<file path="src/rtl/riscv_ctrl_pkg.sv">
// Shared constants for the multicycle RISC-V control path: state encoding,
// opcodes, ALUOp codes, datapath mux selects and the ImmSrc decode helper.
package riscv_ctrl_pkg;

  typedef enum logic [3:0] {
    S_FETCH    = 4'd0,
    S_DECODE   = 4'd1,
    S_MEMADR   = 4'd2,
    S_MEMREAD  = 4'd3,
    S_MEMWB    = 4'd4,
    S_MEMWRITE = 4'd5,
    S_EXECUTER = 4'd6,
    S_EXECUTEI = 4'd7,
    S_ALUWB    = 4'd8,
    S_BEQ      = 4'd9,
    S_JAL      = 4'd10
  } state_t;

  localparam logic [6:0] OP_LW  = 7'b0000011;
  localparam logic [6:0] OP_SW  = 7'b0100011;
  localparam logic [6:0] OP_R   = 7'b0110011;
  localparam logic [6:0] OP_I   = 7'b0010011;
  localparam logic [6:0] OP_BEQ = 7'b1100011;
  localparam logic [6:0] OP_JAL = 7'b1101111;

  localparam logic [1:0] ALUOP_ADD   = 2'b00;
  localparam logic [1:0] ALUOP_SUB   = 2'b01;
  localparam logic [1:0] ALUOP_FUNCT = 2'b10;

  localparam logic [1:0] RES_ALUOUT    = 2'b00;
  localparam logic [1:0] RES_DATA      = 2'b01;
  localparam logic [1:0] RES_ALURESULT = 2'b10;

  localparam logic [1:0] SRCA_PC    = 2'b00;
  localparam logic [1:0] SRCA_OLDPC = 2'b01;
  localparam logic [1:0] SRCA_RS1   = 2'b10;

  localparam logic [1:0] SRCB_RS2  = 2'b00;
  localparam logic [1:0] SRCB_IMM  = 2'b01;
  localparam logic [1:0] SRCB_FOUR = 2'b10;

  localparam logic [1:0] IMM_I = 2'b00;
  localparam logic [1:0] IMM_S = 2'b01;
  localparam logic [1:0] IMM_B = 2'b10;
  localparam logic [1:0] IMM_J = 2'b11;

  localparam logic [2:0] ALU_ADD = 3'b000;
  localparam logic [2:0] ALU_SUB = 3'b001;
  localparam logic [2:0] ALU_AND = 3'b010;
  localparam logic [2:0] ALU_OR  = 3'b011;
  localparam logic [2:0] ALU_SLT = 3'b101;

  // Immediate format chosen purely from the opcode; unknown opcodes fall to I.
  function automatic logic [1:0] imm_src_decode(input logic [6:0] op);
    logic [1:0] imm;
    case (op)
      OP_LW, OP_I: imm = IMM_I;
      OP_SW:       imm = IMM_S;
      OP_BEQ:      imm = IMM_B;
      OP_JAL:      imm = IMM_J;
      default:     imm = IMM_I;
    endcase
    return imm;
  endfunction

endpackage

</file>
<file path="src/rtl/multicycle_controller_if.sv">
// Control bus between the multicycle controller and the shared datapath.
// master = controller side, slave = datapath side.
interface multicycle_controller_if;
  logic [6:0]  op;
  logic [2:0]  funct3;
  logic        funct7b5;
  logic        Zero;
  logic        PCWrite;
  logic        AdrSrc;
  logic        MemWrite;
  logic        IRWrite;
  logic [1:0]  ResultSrc;
  logic [1:0]  ALUSrcA;
  logic [1:0]  ALUSrcB;
  logic [1:0]  ImmSrc;
  logic [2:0]  ALUControl;
  logic        RegWrite;
  logic        IllegalOp;
  logic [31:0] RetireCount;

  modport master (
    input  op, funct3, funct7b5, Zero,
    output PCWrite, AdrSrc, MemWrite, IRWrite, ResultSrc, ALUSrcA, ALUSrcB,
           ImmSrc, ALUControl, RegWrite, IllegalOp, RetireCount
  );

  modport slave (
    output op, funct3, funct7b5, Zero,
    input  PCWrite, AdrSrc, MemWrite, IRWrite, ResultSrc, ALUSrcA, ALUSrcB,
           ImmSrc, ALUControl, RegWrite, IllegalOp, RetireCount
  );
endinterface

</file>
<file path="src/rtl/ALUDecoder.sv">
// ALU operation decoder: maps ALUOp plus instruction function fields to
// the 3-bit ALUControl code.
module ALUDecoder
  import riscv_ctrl_pkg::*;
(
  input  logic [1:0] alu_op,
  input  logic [2:0] funct3,
  input  logic       funct7b5,
  input  logic       opcode_5,
  output logic [2:0] alu_control
);

  // Select the ALU function; only R-type with funct7b5 set turns 000 into sub
  always_comb begin
    alu_control = ALU_ADD;
    case (alu_op)
      ALUOP_ADD: alu_control = ALU_ADD;
      ALUOP_SUB: alu_control = ALU_SUB;
      ALUOP_FUNCT: begin
        case (funct3)
          3'b000: begin
            if (opcode_5 & funct7b5) begin
              alu_control = ALU_SUB;
            end else begin
              alu_control = ALU_ADD;
            end
          end
          3'b010:  alu_control = ALU_SLT;
          3'b110:  alu_control = ALU_OR;
          3'b111:  alu_control = ALU_AND;
          default: alu_control = ALU_ADD;
        endcase
      end
      default: alu_control = ALU_ADD;
    endcase
  end

endmodule

</file>
<file path="src/rtl/main_fsm.sv">
// Main sequencing FSM: state register, next-state logic and Moore outputs
// for the multicycle datapath. retire flags the states that end an
// instruction and always return to FETCH.
module main_fsm
  import riscv_ctrl_pkg::*;
(
  input  logic       clk,
  input  logic       rst_n,
  input  logic [6:0] op,
  output logic       adr_src,
  output logic       mem_write,
  output logic       ir_write,
  output logic       reg_write,
  output logic       branch,
  output logic       pc_update,
  output logic       illegal_op,
  output logic       retire,
  output logic [1:0] alu_op,
  output logic [1:0] result_src,
  output logic [1:0] alu_src_a,
  output logic [1:0] alu_src_b
);

  state_t state_r;
  state_t next_state_s;

  // State register; reset parks the controller in FETCH without a clock
  always_ff @(posedge clk or negedge rst_n) begin
    if (!rst_n) begin
      state_r <= S_FETCH;
    end else begin
      state_r <= next_state_s;
    end
  end

  // Next-state decode and per-state Moore outputs
  always_comb begin
    next_state_s = S_FETCH;
    adr_src      = 1'b0;
    mem_write    = 1'b0;
    ir_write     = 1'b0;
    reg_write    = 1'b0;
    branch       = 1'b0;
    pc_update    = 1'b0;
    illegal_op   = 1'b0;
    retire       = 1'b0;
    alu_op       = ALUOP_ADD;
    result_src   = RES_ALUOUT;
    alu_src_a    = SRCA_PC;
    alu_src_b    = SRCB_RS2;
    case (state_r)
      S_FETCH: begin
        ir_write     = 1'b1;
        alu_src_b    = SRCB_FOUR;
        result_src   = RES_ALURESULT;
        pc_update    = 1'b1;
        next_state_s = S_DECODE;
      end
      S_DECODE: begin
        alu_src_a = SRCA_OLDPC;
        alu_src_b = SRCB_IMM;
        case (op)
          OP_LW, OP_SW: next_state_s = S_MEMADR;
          OP_R:         next_state_s = S_EXECUTER;
          OP_I:         next_state_s = S_EXECUTEI;
          OP_BEQ:       next_state_s = S_BEQ;
          OP_JAL:       next_state_s = S_JAL;
          default: begin
            illegal_op   = 1'b1;
            next_state_s = S_FETCH;
          end
        endcase
      end
      S_MEMADR: begin
        alu_src_a = SRCA_RS1;
        alu_src_b = SRCB_IMM;
        if (op == OP_LW) begin
          next_state_s = S_MEMREAD;
        end else begin
          next_state_s = S_MEMWRITE;
        end
      end
      S_MEMREAD: begin
        adr_src      = 1'b1;
        next_state_s = S_MEMWB;
      end
      S_MEMWB: begin
        result_src   = RES_DATA;
        reg_write    = 1'b1;
        retire       = 1'b1;
        next_state_s = S_FETCH;
      end
      S_MEMWRITE: begin
        adr_src      = 1'b1;
        mem_write    = 1'b1;
        retire       = 1'b1;
        next_state_s = S_FETCH;
      end
      S_EXECUTER: begin
        alu_src_a    = SRCA_RS1;
        alu_op       = ALUOP_FUNCT;
        next_state_s = S_ALUWB;
      end
      S_EXECUTEI: begin
        alu_src_a    = SRCA_RS1;
        alu_src_b    = SRCB_IMM;
        alu_op       = ALUOP_FUNCT;
        next_state_s = S_ALUWB;
      end
      S_ALUWB: begin
        reg_write    = 1'b1;
        retire       = 1'b1;
        next_state_s = S_FETCH;
      end
      S_BEQ: begin
        alu_src_a    = SRCA_RS1;
        alu_op       = ALUOP_SUB;
        branch       = 1'b1;
        retire       = 1'b1;
        next_state_s = S_FETCH;
      end
      S_JAL: begin
        // JAL routes OldPC + 4 to ALUWB so rd receives the link address
        alu_src_a    = SRCA_OLDPC;
        alu_src_b    = SRCB_FOUR;
        pc_update    = 1'b1;
        next_state_s = S_ALUWB;
      end
      default: next_state_s = S_FETCH;
    endcase
  end

endmodule

</file>
<file path="src/rtl/multicycle_controller.sv">
// Multicycle RISC-V controller top: main FSM, ALU decoder, ImmSrc decode,
// PCWrite combine, enable gating during reset and the retire counter.
module multicycle_controller
  import riscv_ctrl_pkg::*;
(
  input  logic                    clk,
  input  logic                    rst_n,
  multicycle_controller_if.master bus
);

  logic        adr_src_s;
  logic        mem_write_s;
  logic        ir_write_s;
  logic        reg_write_s;
  logic        branch_s;
  logic        pc_update_s;
  logic        illegal_op_s;
  logic        retire_s;
  logic [1:0]  alu_op_s;
  logic [1:0]  result_src_s;
  logic [1:0]  alu_src_a_s;
  logic [1:0]  alu_src_b_s;
  logic [2:0]  alu_control_s;
  logic [31:0] retire_count_r;

  main_fsm u_main_fsm (
    .clk        (clk),
    .rst_n      (rst_n),
    .op         (bus.op),
    .adr_src    (adr_src_s),
    .mem_write  (mem_write_s),
    .ir_write   (ir_write_s),
    .reg_write  (reg_write_s),
    .branch     (branch_s),
    .pc_update  (pc_update_s),
    .illegal_op (illegal_op_s),
    .retire     (retire_s),
    .alu_op     (alu_op_s),
    .result_src (result_src_s),
    .alu_src_a  (alu_src_a_s),
    .alu_src_b  (alu_src_b_s)
  );

  ALUDecoder u_alu_decoder (
    .alu_op      (alu_op_s),
    .funct3      (bus.funct3),
    .funct7b5    (bus.funct7b5),
    .opcode_5    (bus.op[5]),
    .alu_control (alu_control_s)
  );

  // Drive the bus; write enables are held off while reset is asserted so an
  // interrupted instruction can never leave a partial write behind
  always_comb begin
    bus.PCWrite     = rst_n & (pc_update_s | (branch_s & bus.Zero));
    bus.IRWrite     = rst_n & ir_write_s;
    bus.MemWrite    = rst_n & mem_write_s;
    bus.RegWrite    = rst_n & reg_write_s;
    bus.AdrSrc      = adr_src_s;
    bus.ResultSrc   = result_src_s;
    bus.ALUSrcA     = alu_src_a_s;
    bus.ALUSrcB     = alu_src_b_s;
    bus.ImmSrc      = imm_src_decode(bus.op);
    bus.ALUControl  = alu_control_s;
    bus.IllegalOp   = illegal_op_s;
    bus.RetireCount = retire_count_r;
  end

  // Retired-instruction counter; wraps naturally at 32 bits
  always_ff @(posedge clk or negedge rst_n) begin
    if (!rst_n) begin
      retire_count_r <= 32'd0;
    end else if (retire_s) begin
      retire_count_r <= retire_count_r + 32'd1;
    end else begin
      retire_count_r <= retire_count_r;
    end
  end

endmodule

</file>
<file path="src/flat_wrapper.sv">
// flat-port wrapper written by rule: the top's interface ports become plain ports
module multicycle_controller_flat import riscv_ctrl_pkg::*;
  (clk, rst_n, bus_op, bus_funct3, bus_funct7b5, bus_Zero, bus_PCWrite, bus_AdrSrc, bus_MemWrite, bus_IRWrite, bus_ResultSrc, bus_ALUSrcA, bus_ALUSrcB, bus_ImmSrc, bus_ALUControl, bus_RegWrite, bus_IllegalOp, bus_RetireCount);
  multicycle_controller_if bus_i ();
  input  logic clk;
  input  logic rst_n;
  input wire logic [$bits(bus_i.op)-1:0] bus_op;
  input wire logic [$bits(bus_i.funct3)-1:0] bus_funct3;
  input wire logic [$bits(bus_i.funct7b5)-1:0] bus_funct7b5;
  input wire logic [$bits(bus_i.Zero)-1:0] bus_Zero;
  output wire logic [$bits(bus_i.PCWrite)-1:0] bus_PCWrite;
  output wire logic [$bits(bus_i.AdrSrc)-1:0] bus_AdrSrc;
  output wire logic [$bits(bus_i.MemWrite)-1:0] bus_MemWrite;
  output wire logic [$bits(bus_i.IRWrite)-1:0] bus_IRWrite;
  output wire logic [$bits(bus_i.ResultSrc)-1:0] bus_ResultSrc;
  output wire logic [$bits(bus_i.ALUSrcA)-1:0] bus_ALUSrcA;
  output wire logic [$bits(bus_i.ALUSrcB)-1:0] bus_ALUSrcB;
  output wire logic [$bits(bus_i.ImmSrc)-1:0] bus_ImmSrc;
  output wire logic [$bits(bus_i.ALUControl)-1:0] bus_ALUControl;
  output wire logic [$bits(bus_i.RegWrite)-1:0] bus_RegWrite;
  output wire logic [$bits(bus_i.IllegalOp)-1:0] bus_IllegalOp;
  output wire logic [$bits(bus_i.RetireCount)-1:0] bus_RetireCount;
  assign bus_i.op = bus_op;
  assign bus_i.funct3 = bus_funct3;
  assign bus_i.funct7b5 = bus_funct7b5;
  assign bus_i.Zero = bus_Zero;
  assign bus_PCWrite = bus_i.PCWrite;
  assign bus_AdrSrc = bus_i.AdrSrc;
  assign bus_MemWrite = bus_i.MemWrite;
  assign bus_IRWrite = bus_i.IRWrite;
  assign bus_ResultSrc = bus_i.ResultSrc;
  assign bus_ALUSrcA = bus_i.ALUSrcA;
  assign bus_ALUSrcB = bus_i.ALUSrcB;
  assign bus_ImmSrc = bus_i.ImmSrc;
  assign bus_ALUControl = bus_i.ALUControl;
  assign bus_RegWrite = bus_i.RegWrite;
  assign bus_IllegalOp = bus_i.IllegalOp;
  assign bus_RetireCount = bus_i.RetireCount;
  multicycle_controller u_core (.clk(clk), .rst_n(rst_n), .bus(bus_i));
endmodule
</file>
<file path="config.mk">
export PLATFORM = ihp-sg13g2
export DESIGN_NAME = multicycle_controller_flat
export DESIGN_NICKNAME = d
export VERILOG_FILES = /design/src/rtl/riscv_ctrl_pkg.sv /design/src/rtl/multicycle_controller_if.sv /design/src/rtl/ALUDecoder.sv /design/src/rtl/main_fsm.sv /design/src/rtl/multicycle_controller.sv /design/src/flat_wrapper.sv
export SDC_FILE = /design/constraint.sdc
export NUM_CORES = 1
export LEC_CHECK = 0
export ABC_CLOCK_PERIOD_IN_PS = 1400
export CAP_MARGIN = 40
export CORE_UTILIZATION = 50
export DETAILED_ROUTE_END_ITERATION = 8
export DONT_BUFFER_PORTS = 1
export PLACE_DENSITY = 0.67
export SYNTH_ARGS = -nofsm -noshare
export SYNTH_HDL_FRONTEND = slang
export SYNTH_SLANG_ARGS = --single-unit
</file>
<file path="constraint.sdc">
create_clock -name clk -period 1.4 [get_ports clk]
set_clock_uncertainty 0.1 [all_clocks]
set_input_delay 0.14 -clock clk [delete_from_list [all_inputs] [get_ports clk]]
set_output_delay 0.14 -clock clk [all_outputs]
set_load 0.005 [all_outputs]
</file>
Yosys cells after proc, flatten, opt, wreduce, memory -nomap -nowiden
Cells that the tools add are included.
{"block": "word_totals", "output_inout_bits": 49, "ff_bits": 36, "wordCells": 64, "inputBits": 14}
{"block": "classes", "mux": 20, "n_bitwise": 7, "reduce_logical": 13, "n_eq_ne": 21, "n_addsub": 1}
{"op": "$pmux 4 s5", "n": 2}
{"op": "$add 32x1->32 const B", "n": 1}
{"op": "$eq 4x3->1 const B", "n": 4}
{"op": "$pmux 2 s2", "n": 4}
{"op": "$eq 7x6->1 const B", "n": 2}
{"op": "$eq 7x7->1 const B", "n": 2}
{"op": "$eq 4x4->1 const B", "n": 3}
{"op": "$pmux 3 s4", "n": 1}
{"op": "$reduce_or 2->1", "n": 6}
{"op": "$mux 1", "n": 10}
{"op": "$eq 4x2->1 const B", "n": 2}
{"op": "$reduce_or 4->1", "n": 2}
{"op": "$eq 7x2->1 const B", "n": 1}
{"op": "$eq 7x5->1 const B", "n": 1}
{"op": "$and 1x1->1", "n": 6}
{"op": "$eq 3x3->1 const B", "n": 2}
{"op": "$pmux 2 s3", "n": 1}
{"op": "$pmux 3 s2", "n": 1}
{"op": "$reduce_or 3->1", "n": 2}
{"op": "$reduce_or 6->1", "n": 1}
{"op": "$eq 4x1->1 const B", "n": 1}
{"op": "$logic_not 4->1", "n": 1}
{"op": "$eq 3x2->1 const B", "n": 1}
{"op": "$logic_not 3->1", "n": 1}
{"op": "4 further kinds", "n": 4}

Logic depth before layout (Yosys ltp)
Gate-level depths: netlist of run 1.
{"block": "logic_depth", "word_depth": 5, "depth_mapped": 6, "ltp_nobuf": 4}

Hierarchy
A second synthesis of run 1 with hierarchy kept.
{"block": "hier_totals", "cells_unflattened": 198, "hier_area_um2": 3550.7}
{"mod": "multicycle_controller", "cells_per_inst": 121, "area_each_um2": 2627.3, "instances": 1, "seq_area_each_um2": 1567.6}
{"mod": "main_fsm", "cells_per_inst": 68, "area_each_um2": 836.4, "instances": 1, "seq_area_each_um2": 196.0}
{"mod": "ALUDecoder", "cells_per_inst": 9, "area_each_um2": 87.1, "instances": 1, "seq_area_each_um2": 0.0}

Least setup slack after synthesis of run 1
Ideal clock, no wire load.
{"block": "synth_path", "path_type": "flip-flop to flip-flop", "from": "register u_core.retire_count_r[4], in the netlist u_core.bus.RetireCount[4]", "to": "register u_core.retire_count_r[23], in the netlist u_core.bus.RetireCount[23]", "setup_slack_ps": 153, "arrival_ps": 1024, "required_time_ps": 1177, "stages_incl_launch_ff": 7, "setup_time_ps": 123, "cell_sequence": "dfrbpq_1 -> and3_1 -> nand4_1 -> buf_1 -> buf_2 -> nor4_2 -> xor2_1"}
{"block": "synth_via", "elab_chain_cells": 1}
{"element": "start: declaration", "line_no": "multicycle_controller.sv:24", "text": "logic [31:0] retire_count_r;"}
{"element": "start signal: assignment", "line_no": "multicycle_controller.sv:74", "text": "retire_count_r <= retire_count_r + 32'd1;"}
{"element": "start signal: assignment", "line_no": "multicycle_controller.sv:76", "text": "retire_count_r <= retire_count_r;"}
{"element": "$add 32x1->32", "line_no": "multicycle_controller.sv:74"}
No other way between the ends.
A chain may end at the register's enable or synchronous reset.

Worst setup path after layout of run 1
{"block": "layout_path", "from": "register u_core.retire_count_r[20], in the netlist u_core.bus.RetireCount[20]", "to": "register u_core.retire_count_r[28], in the netlist u_core.bus.RetireCount[28]"}
Same word-level chain as after synthesis.

==> results.txt, run 1 <==
- Die Span Y: between 100 and 150 um
- Post-route fraction of the period consumed by the critical path: 0.9335
* Number of antenna violations at the first check in global routing: 0
- Final count of pins violating max slew: 0
- Violations in the final reports: fanout limit
- Total negative slack for setup checks: 0 ns
- For this run, design rule violations remaining after detail routing come to 0.
* Nature of the critical path startpoint: flip-flop
- At the pin with the least slew margin, the transition time is ~0.24 ns.
- Status: finished with violations
- Sequence of cells on the critical path: nand4_1, or2_1, nor4_2, xor2_1
- For this run, the slowest stage of the critical path takes approximately 0.26 ns.
- Wire segments on Metal4 add up to ~120 um in the final route.
- Area taken by flip-flops and latches: approximately 1800 um2
* Summed area of non-filler cells in the final layout: slightly above 4000 um2
- Detailed router's first-iteration violation count: 102
- The pre-antenna-repair detailed-routing pass consisted of 4 iterations.
- Maximum level of the CTS H-tree: 3
- Worst-path cell with the longest stage delay: sg13g2_or2_1
- Synthesis produced 214 cells.
- After floorplanning, the core was sized to cover slightly above 7000 um2.
* Maximum achievable frequency: approximately 770 MHz
* Hold slack: between 0.04 and 0.05 ns
- Metal3 wire len: 3168 um
- Number of max-fanout violations in the final report: 1
- Synthesis-stage register bit count: 36
- The number of clock buffers added by TritonCTS is 9.
- Prior to clock tree synthesis, the placed netlist has a worst setup slack of ~0.07 ns.
- Overall die width: between 100 and 150 um
* Via Count: 1581
- Averaged over all synthesized cells, the footprint is between 15 and 20 um2.
- Detailed Route WL: between 6000 and 7000 um
- Using the TritonRoute via totals, the vias-per-cell ratio works out to 6.533.
- Cell Pwr Density: approximately 550 nW/um2
- Die area: around 15000 um2
- Arrival time at the worst endpoint: approximately 1.3 ns
* Hold Vio Cnt, Final: 0
- Placement-stage cell area: approximately 3800 um2
* Yosys warning total: 1
- TritonCTS clock tree: built
- The area growth from synthesis to layout is 9.104%.
- Crit path setup slack, layout: 0.09311 ns
- Slew margin rel.: 0.9045
- The tool flagged a number of max-cap violations equal to 0.
- The count of buffers added on input and output ports is 0.
* Share of layout cells above drive strength 1: 0.1364
* Post-layout utilization of the core: 0.5691
- Area taken by multi-input logic gates: roughly 1800 um2
- TritonCTS Sinks: 36
- After synthesis, the netlist uses 28 different library cells.
- The repair_antennas step left the layout with diodes totalling 0.
* Final Critical Period: approximately 1.3 ns
- Syn Nets: around 230
* Highest signal layer in the routed design: Metal4
- Total congestion overflow after global routing: 0
- Setup repair after global routing left no endpoint under its margin.
- Of the synthesized area, sequential elements account for 0.4732.
- FILL cells: approximately 370
- Initial Util: 0.5216
* Via count of the first global-routing pass: ~1.6k
* Count of standard-cell rows: 22
* Largest net degree at the start of global routing: 40
- Sort of element at the end of the critical path: flip-flop
* Half-perimeter wire length after placement: roughly 5100 um
- Total global-route track usage: 0.06601
- Setup violations remaining at the end of the flow were counted as 0.
* Number of buffers on the longest clock path: 2
* Maximum resistive drop on vdd: 2740 uV
* Crit Path Class: reg -> reg
- Clock insertion delay at the later pin of the skew report: between 0.2 and 0.25 ns
- Routed length on Metal2: 3512 um
* Max Fanout on Critical Path: 7
* Static leakage: around 0.21 uW
- Worst hold path type: in -> reg
* WL per Instance: between 20 and 30 um
* Cell area after technology mapping: around 3700 um2
* Global-route wire length before repair: around 10000 um
- Required time worst endpoint: between 1 and 1.5 ns
* Top-level port count: 63
* Number of tap cells inserted: 0
* Root buffer cell: sg13g2_buf_4
* NumNets Final: between 200 and 300
- After clock tree synthesis, the clock-pin slew on the worst setup and hold paths is about 0.04 ns.
* Post-route antenna net violation count: 0
- Global placer's final weighted congestion: 0.6247
[power breakdown]
part           internal, uW  switching, uW
logic                  96.9            145
registers              1470           51.1
clock network           244            243
total                  1810            439
[final timing paths]
check | startpoint | to | slack, ns | cells after the start
worst max-delay path | u_core.bus.RetireCount[20] | u_core.bus.RetireCount[28] | 0.09 | 4
worst min-delay path | bus_op[5] | u_core.u_main_fsm.state_r[0] | 0.04 | 3
worst max register to register | u_core.bus.RetireCount[20] | u_core.bus.RetireCount[28] | 0.09 | 4
worst min register to register | u_core.bus.RetireCount[31] | u_core.bus.RetireCount[31] | 0.20 | 1
max in group asynchronous | rst_n | u_core.bus.RetireCount[28] | 0.69 | 2
min in group asynchronous | rst_n | u_core.u_main_fsm.state_r[2] | 0.48 | 2
[registers in the layout, indices dropped and copies added (netlist names)]
name	count
u_core.u_main_fsm.state_r	4
u_core.bus.RetireCount	32
[placed cells by master, fill, tap and decap left out, types with 7 or more instances in the layout]
cell type / count
sg13g2_nor3_1: 15
sg13g2_buf_1: 15
sg13g2_nand2_1: 14
sg13g2_nor2_1: 16
sg13g2_dfrbpq_1: 36
sg13g2_inv_1: 13
sg13g2_nand3_1: 12
sg13g2_xor2_1: 20
sg13g2_nor4_2: 14
sg13g2_buf_4: 11
sg13g2_nand2b_1: 7
sg13g2_xnor2_1: 16
sg13g2_nand4_1: 7
[kinds of logic after synthesis]
group	synth area share
buf+inv	0.04333
xor+xnor	0.1402
simple gates	0.3121
compound gates	0.03114
flops	0.4732
[synthesized netlist by cell type (all sizes together)]
library cell	n	area, um2
dfrbpq	36	1764
xor2	20	290.3
nor2	16	116.1
nor4	16	315.7
xnor2	16	232.2
nor3	15	136.1
nand2	14	101.6
nand3	12	108.9
buf	11	107.0
inv	10	54.43
nand2b	7	63.50
nand4	7	76.20
a21oi	5	45.36
nor2b	5	45.36
and3	4	50.80
o21ai	4	36.29
and2	3	27.22
or2	3	27.22
a22oi	2	21.70
nand3b	2	25.40
or3	2	25.40
or4	2	29.03
a21o	1	12.70
and4	1	14.52
[repair_timing]
| item | 4_1_cts | 5_1_grt |
|---|---|---|
| setup buffers | 0 | 3 |
| resized for setup | 0 | 7 |
| endpoints found under the hold margin | 37 | 36 |
| endpoints found under the setup margin | 0 | 10 |
| hold buffers | 2 | 2 |
[per-layer routing]
metal   up-vias  global-route usage
Metal5        -                   0
Metal4        0                   0
Metal3       28              0.1090
Metal2      734              0.1609
Metal1      819                   -
[metrics by stage]
stage               std cells  power [uW]
floorplan                 214        1685
global placement          222        1735
detailed placement        222        1742
CTS                       237        2234
global route              242        2337
finish                    242        2247
[layout make-up]
class | instances | area share
Multi-Input combinational cell | 157 | 0.4467
Inverter | 10 | 0.01383
Clock buffer | 9 | 0.03213
Clock inverter | 4 | 0.005355
Timing Repair Buffer | 26 | 0.06827
Sequential cell | 36 | 0.4337
[worst max-delay path, delay by kind of cell, from the launching register on]
family                    cells  cell delay, ns
DFF                           1            0.25
xor gates and xnor gates      1            0.14
and+or+nand+nor               3            0.69
Note: power is estimated with default switching activity, not from simulation.
==> run 2: changes to the inputs <==
- SETUP_SLACK_MARGIN: not set -> 0.3
==> results.txt, run 2 (synthesis gave the netlist of run 1 again) <==
- Commonest cells after routing, fill and taps aside: sg13g2_buf_1, sg13g2_dfrbpq_1, sg13g2_xor2_1, sg13g2_xnor2_1, sg13g2_nor4_2
* Depth of the most critical reg-to-reg path: 5
- The die is 121.3 um tall.
- STA classifies the critical path endpoint as a flip-flop.
- For this run the aggregate overflow at the end of global routing stands at 0.
- Flip-flop count of the largest register after layout: 32
* Global-route wire length before repair: roughly 12000 um
- The library cell used most frequently in the layout, excluding fill and tap cells, is sg13g2_buf_1.
- Hold slack: slightly above 0.03 ns
- Source of the worst hold timing path: bus_op[4]
- Summed over all failing endpoints, the final setup total negative slack is 0 ns.
* Detailed Route WL: roughly 7800 um
- Root buffer cell: sg13g2_buf_4
* Final Critical Period: roughly 1.3 ns
- Setup repair after global routing could not meet its margin everywhere.
- Crit Path Class: reg -> reg
* Global placer's final weighted congestion: approximately 0.62
- Summing all placed instances gives a cell area of roughly 3800 um2.
- After detailed routing, the average wire length per cell comes to 28.26 um.
- Maximum resistive drop on vdd: 4520 uV
- Ant. Diodes: 0
- Number of max-fanout violations in the final report: 1
- The worst hold path was traced through 4 stages.
* Summed area of non-filler cells in the final layout: 4658 um2
* Number of buffers created by CTS: 9
- For flop-to-flop paths, the worst setup slack is 0.13 ns.
- Worst hold path type: in -> reg
* Slew margin rel.: 0.9150
- Entering global routing, the biggest net connects 40 pins.
* Nature of the critical path startpoint: flip-flop
- Maximum level of the CTS H-tree: 3
- Hold Vio Cnt, Final: 0
* Via count of the first global-routing pass: about 1.8k
- Number of antenna violations at the first check in global routing: 0
* Count of endpoints failing setup in the final report: 0
- Measured slew at the worst slew-check pin: 0.2132 ns
* Via Count: 1789
* Clock insertion delay at the later pin of the skew report: between 0.2 and 0.25 ns
- Static leakage: 0.1892 uW
- Area delta synth->final: 24.98%
* Detailed router's first-iteration violation count: around 120
* Endpoint, Worst Hold: u_core.u_main_fsm.state_r[0]
- TritonCTS clock tree: built
- Status: finished with violations
- STA puts the critical path data arrival time at 1.27 ns.
- In the routed design, unresolved DRC markers number 0.
- TritonCTS Sinks: 36
- Core ar.: 7145 um2
* Post-route fraction of the period consumed by the critical path: 0.9077
- Final count of pins violating max slew: 0
* Violations in the final reports: fanout limit
- Before antenna repair, the detailed router went through 4 iterations.
- The longest clock path from root to sink contains 2 buffers.
- Max-cap violations in this run came to 0.
- Critical register-to-register path startpoint: u_core.bus.RetireCount[10]
- Post-route antenna net violation count: 0
- Pwr Total: roughly 2400 uW
* Cell Pwr Density: a little over 500 nW/um2
* Clock input transition at the sequential cells of the worst setup and hold paths: ~0.040 ns
* Maximum achievable frequency: 786.9 MHz
- The HPWL after detailed placement is between 5000 and 6000 um.
* Via count normalized by instance count: around 6.5
- NumNets Final: between 200 and 300
- Initial Util: 0.5216
- The initialized floorplan defines 22 standard-cell rows.
- The count of buffers added on input and output ports is 0.
* Share of layout cells above drive strength 1: 0.2945
- 63 I/O pins were placed.
* Overall die width: 121.3 um
- Endpoint of the worst-slack reg-to-reg timing path: u_core.bus.RetireCount[28]
* Required time worst endpoint: 1.40 ns
- Max Fanout on Critical Path: 8
- In the global route stage, overall resource usage came out at 0.07250.
- Number of tap cells inserted: 0
- Die area: about 15000 um2
## run 2: metrics by stage
stage | util | std cells | setup WS, ns
CTS | 0.6160 | 262 | 0.1613
global route | 0.6519 | 275 | 0.05467
global placement | 0.5264 | 220 | 0.1416
detailed placement | 0.5264 | 220 | 0.1102
finish | 0.6519 | 275 | 0.1292
floorplan | - | 214 | 0.2345
## run 2: how the worst max path moves through the flow
stage / start / endpoint / slack, ns / cells past startpoint
global placement: u_core.bus.RetireCount[0] / u_core.bus.RetireCount[18] / 0.14 / 5
finish: u_core.bus.RetireCount[10] / u_core.bus.RetireCount[28] / 0.13 / 5
detailed placement: u_core.bus.RetireCount[15] / u_core.bus.RetireCount[25] / 0.11 / 6
floorplan: u_core.u_main_fsm.state_r[2] / u_core.bus.RetireCount[13] / 0.23 / 6
global route: u_core.bus.RetireCount[20] / u_core.bus.RetireCount[25] / 0.05 / 4
CTS: u_core.bus.RetireCount[4] / u_core.bus.RetireCount[20] / 0.16 / 6
## run 2: what timing repair did
| item | 4_1_cts | 5_1_grt |
|---|---|---|
| setup buffers | 23 | 11 |
| endpoints found under the hold margin | 38 | 36 |
| pin swaps | 20 | 18 |
| setup endpoints to repair | 42 | 44 |
| resized for setup | 52 | 18 |
| hold buffers | 3 | 2 |
## run 2: cell type report
class | instances | area [um2]
fillers | 337 | 2488
clock buffers | 12 | 152.4
multi-input cells | 157 | 1916
repair buffers | 56 | 716.7
inverters | 10 | 65.32
clock inverters | 4 | 21.77
flip-flops and latches | 36 | 1785
## run 2: metal layers
metal   global-route usage  vias up  wire length [um]
Metal4            0.001292        0               234
Metal3              0.1085       61              3327
Metal2              0.1900      841              4210
Metal1                   -      887                 -
Metal5                   0        -                 0
## run 2: critical path, cell delays in order, from the launching register on
cell and delay, ns:
sg13g2_dfrbpq_2 0.23, sg13g2_nand4_1 0.11, sg13g2_or4_1 0.29, sg13g2_buf_4 0.14
sg13g2_nor4_2 0.15, sg13g2_xor2_1 0.12
## run 2: report_power, final
| part | internal, uW | total [uW] | switching [uW] |
|---|---|---|---|
| Clock | 268 | 515 | 247 |
| Sequential | 1470 | 1540 | 63.2 |
| Combinational | 163 | 342 | 178 |
==> run 3: changes to the inputs <==
- ABC_CLOCK_PERIOD_IN_PS: 1400 -> 1300
- clock period: 1.4 -> 1.3 ns (I/O delays scaled with it)
==> results.txt, run 3 (synthesis gave the netlist of run 1 again) <==
- In this run the worst hold path is classified as in -> async.
- Register-to-register setup slack: 0.09 ns
- At the end of routability-driven placement, the weighted congestion stood at around 0.60.
* Final count of pins violating max slew: 0
- Measured along the x axis, the die boundary spans 121.3 um.
- In this design, the critical path's most frequently occurring cell is sg13g2_buf_8.
* Number of buffers created by CTS: 9
- Ant. Diodes: 0
- The floorplan has 22 rows.
- The library cell used most frequently in the layout, excluding fill and tap cells, is sg13g2_buf_1.
- Via count normalized by instance count: 6.331
- STA classifies the critical path endpoint as a flip-flop.
- Half-perimeter wire length after placement: 5224 um
* Maximum level of the CTS H-tree: 3
- Global routing finished with a remaining overflow of 0.
- Dividing total power by cell area gives a power density of ~520 nW/um2.
* Clock insertion delay at the later pin of the skew report: around 0.22 ns
- Maximum resistive drop on vdd: ~3500 uV
- Number of max-fanout violations in the final report: 0
- The core region is about 7100 um2.
- Together, buffers and inverters on the worst path number 2.
- Worst-path cell with the longest stage delay: sg13g2_or4_1
* Hold Vio Cnt, Final: 36
- Arrival time at the worst endpoint: 1.21 ns
* Static leakage: 0.1795 uW
* First-pass iteration count of the detailed router: 4
- The routed layout has roughly 1.8k vias.
- Global-route wire length before repair: around 12000 um
* Endpoint of the worst-slack reg-to-reg timing path: u_core.bus.RetireCount[20]
- TritonCTS clock tree: built
- The signal on the critical path passes through nand4_1, or4_1, buf_8, buf_8, nor4_2, xor2_1.
- At the pin with the least slew margin, the transition time is 0.2246 ns.
- Entering global routing, the biggest net connects 40 pins.
* Cell class contributing the biggest share of worst-path delay: simple AND/OR/NAND/NOR gates
- WL per Instance: 27.43 um
* Required time worst endpoint: 1.30 ns
- Detailed router's first-iteration violation count: 79
- After detailed routing, the total wire length is ~7800 um.
- Area delta synth->final: 31.69%
* Top-level port count: between 60 and 70
- Post-route antenna net violation count: 0
- In the final design database the tool counted a little under 300 nets.
- No sink is reached through more buffers than the 2 on the longest clock path.
* Critical register-to-register path startpoint: u_core.bus.RetireCount[11]
- The flow inserted 0 tap cells.
- Nature of the critical path startpoint: flip-flop
- Hold-fix buffers at CTS: 3
- Setup slack closes at roughly 0.087 ns.
- Count of port buffers added during placement: 0
- Via count of the first global-routing pass: ~1.8k
- In the layout the commonest cells are sg13g2_buf_1, sg13g2_dfrbpq_1, sg13g2_xor2_1, sg13g2_xnor2_1, sg13g2_nor4_2.
- Clock input transition at the sequential cells of the worst setup and hold paths: 0.04 ns
- Setup repair after global routing could not meet its margin everywhere.
* Count of endpoints failing setup in the final report: 0
* Number of antenna violations at the first check in global routing: 0
- The final reports fail on hold timing.
* Slew margin rel.: 0.9104
- Derived from the worst setup path, the maximum achievable clock frequency is 824.5 MHz.
- The die covers ~15000 um2.
* Post-route fraction of the period consumed by the critical path: 0.9329
- Root buffer cell: sg13g2_buf_4
- Total global-route track usage: 0.07080
* Total negative slack for setup checks: 0 ns
- For this run, design rule violations remaining after detail routing come to 0.
- After layout, the minimum clock period comes to around 1.2 ns.
* Hold slack: -0.09874 ns
* TritonCTS Sinks: 36
- On the worst path, the slowest cell contributes a delay of between 0.2 and 0.25 ns.
- Initial Util: 0.5216
* Max Fanout on Critical Path: 4
- For the worst flop-to-flop path, the logic depth is 6.
- Flip-flop count of the largest register after layout: 32
* Number of maximum-capacitance constraint violations: 0
- Crit Path Class: reg -> reg
* Share of layout cells above drive strength 1: 0.3345
- Timing analysis after detailed placement gives a worst setup slack of 0.03537 ns.
- Status: finished with violations
- Die Span Y: approximately 120 um
-- run 3: cell types whose count changed in the layout (fill, tap and decap cells not counted), sizes merged --
cell and change:
dlygate4sd3 -1, buf +10
-- run 3: cell type report --
class	count	area (um2)
Multi-Input combinational cell	157	1963
Fill cell	314	2237
Clock buffer	12	152.4
Inverter	10	72.58
Sequential cell	36	1782
Clock inverter	4	21.77
Timing Repair Buffer	65	916.3
-- run 3: worst register-to-register path: stages, from the launching register on --
cell and delay [ns]:
sg13g2_dfrbpq_2 0.19, sg13g2_nand4_1 0.11, sg13g2_or4_1 0.24, sg13g2_buf_8 0.10
sg13g2_buf_8 0.08, sg13g2_nor4_2 0.14, sg13g2_xor2_1 0.13
-- run 3: worst max path at each step --
stage / to / cells after the start / from / slack [ns]
after detailed placement: u_core.bus.RetireCount[11] / 5 / u_core.u_main_fsm.state_r[3] / 0.04
after CTS: u_core.bus.RetireCount[21] / 6 / u_core.bus.RetireCount[14] / 0.09
after global routing: u_core.bus.RetireCount[16] / 6 / u_core.bus.RetireCount[11] / 0.03
final: u_core.bus.RetireCount[20] / 6 / u_core.bus.RetireCount[11] / 0.09
after floorplan: u_core.bus.RetireCount[13] / 6 / u_core.u_main_fsm.state_r[2] / 0.13
after global placement: u_core.bus.RetireCount[22] / 6 / u_core.bus.RetireCount[15] / 0.09
-- run 3: where the power goes --
part	internal, uW	switching (uW)	total [uW]
logic	185	234	419
clock network	288	257	545
registers	1580	25.5	1610
total	2060	516	2570
-- run 3: routing by layer --
metal   share of wire  wire (um)  vias up  track usage
Metal5              0          0        -            0
Metal4          0.067        520        0     0.002262
Metal3           0.42       3285       89       0.1112
Metal2           0.51       3984      805       0.1777
Metal1              -          -      904            -
-- run 3: stage by stage --
stage / instance area, um2 / hold WS [ns] / power, uW / util / std cells
floorplan: 3785 / 0.1270 / 1816 / - / 214
global placement: 3885 / 0.1520 / 1887 / 0.5437 / 237
detailed placement: 3885 / 0.1524 / 1895 / 0.5437 / 237
CTS: 4514 / -0.07981 / 2538 / 0.6318 / 269
global route: 4908 / -0.1148 / 2675 / 0.6869 / 284
finish: 4908 / -0.09874 / 2574 / 0.6869 / 284
-- run 3: what timing repair did --
action                                  in CTS  in global routing
resized for setup                           54                 37
endpoints found under the hold margin       39                 36
setup buffers                               13                 15
endpoints found under the setup margin      45                 49
pin swaps                                   25                 39
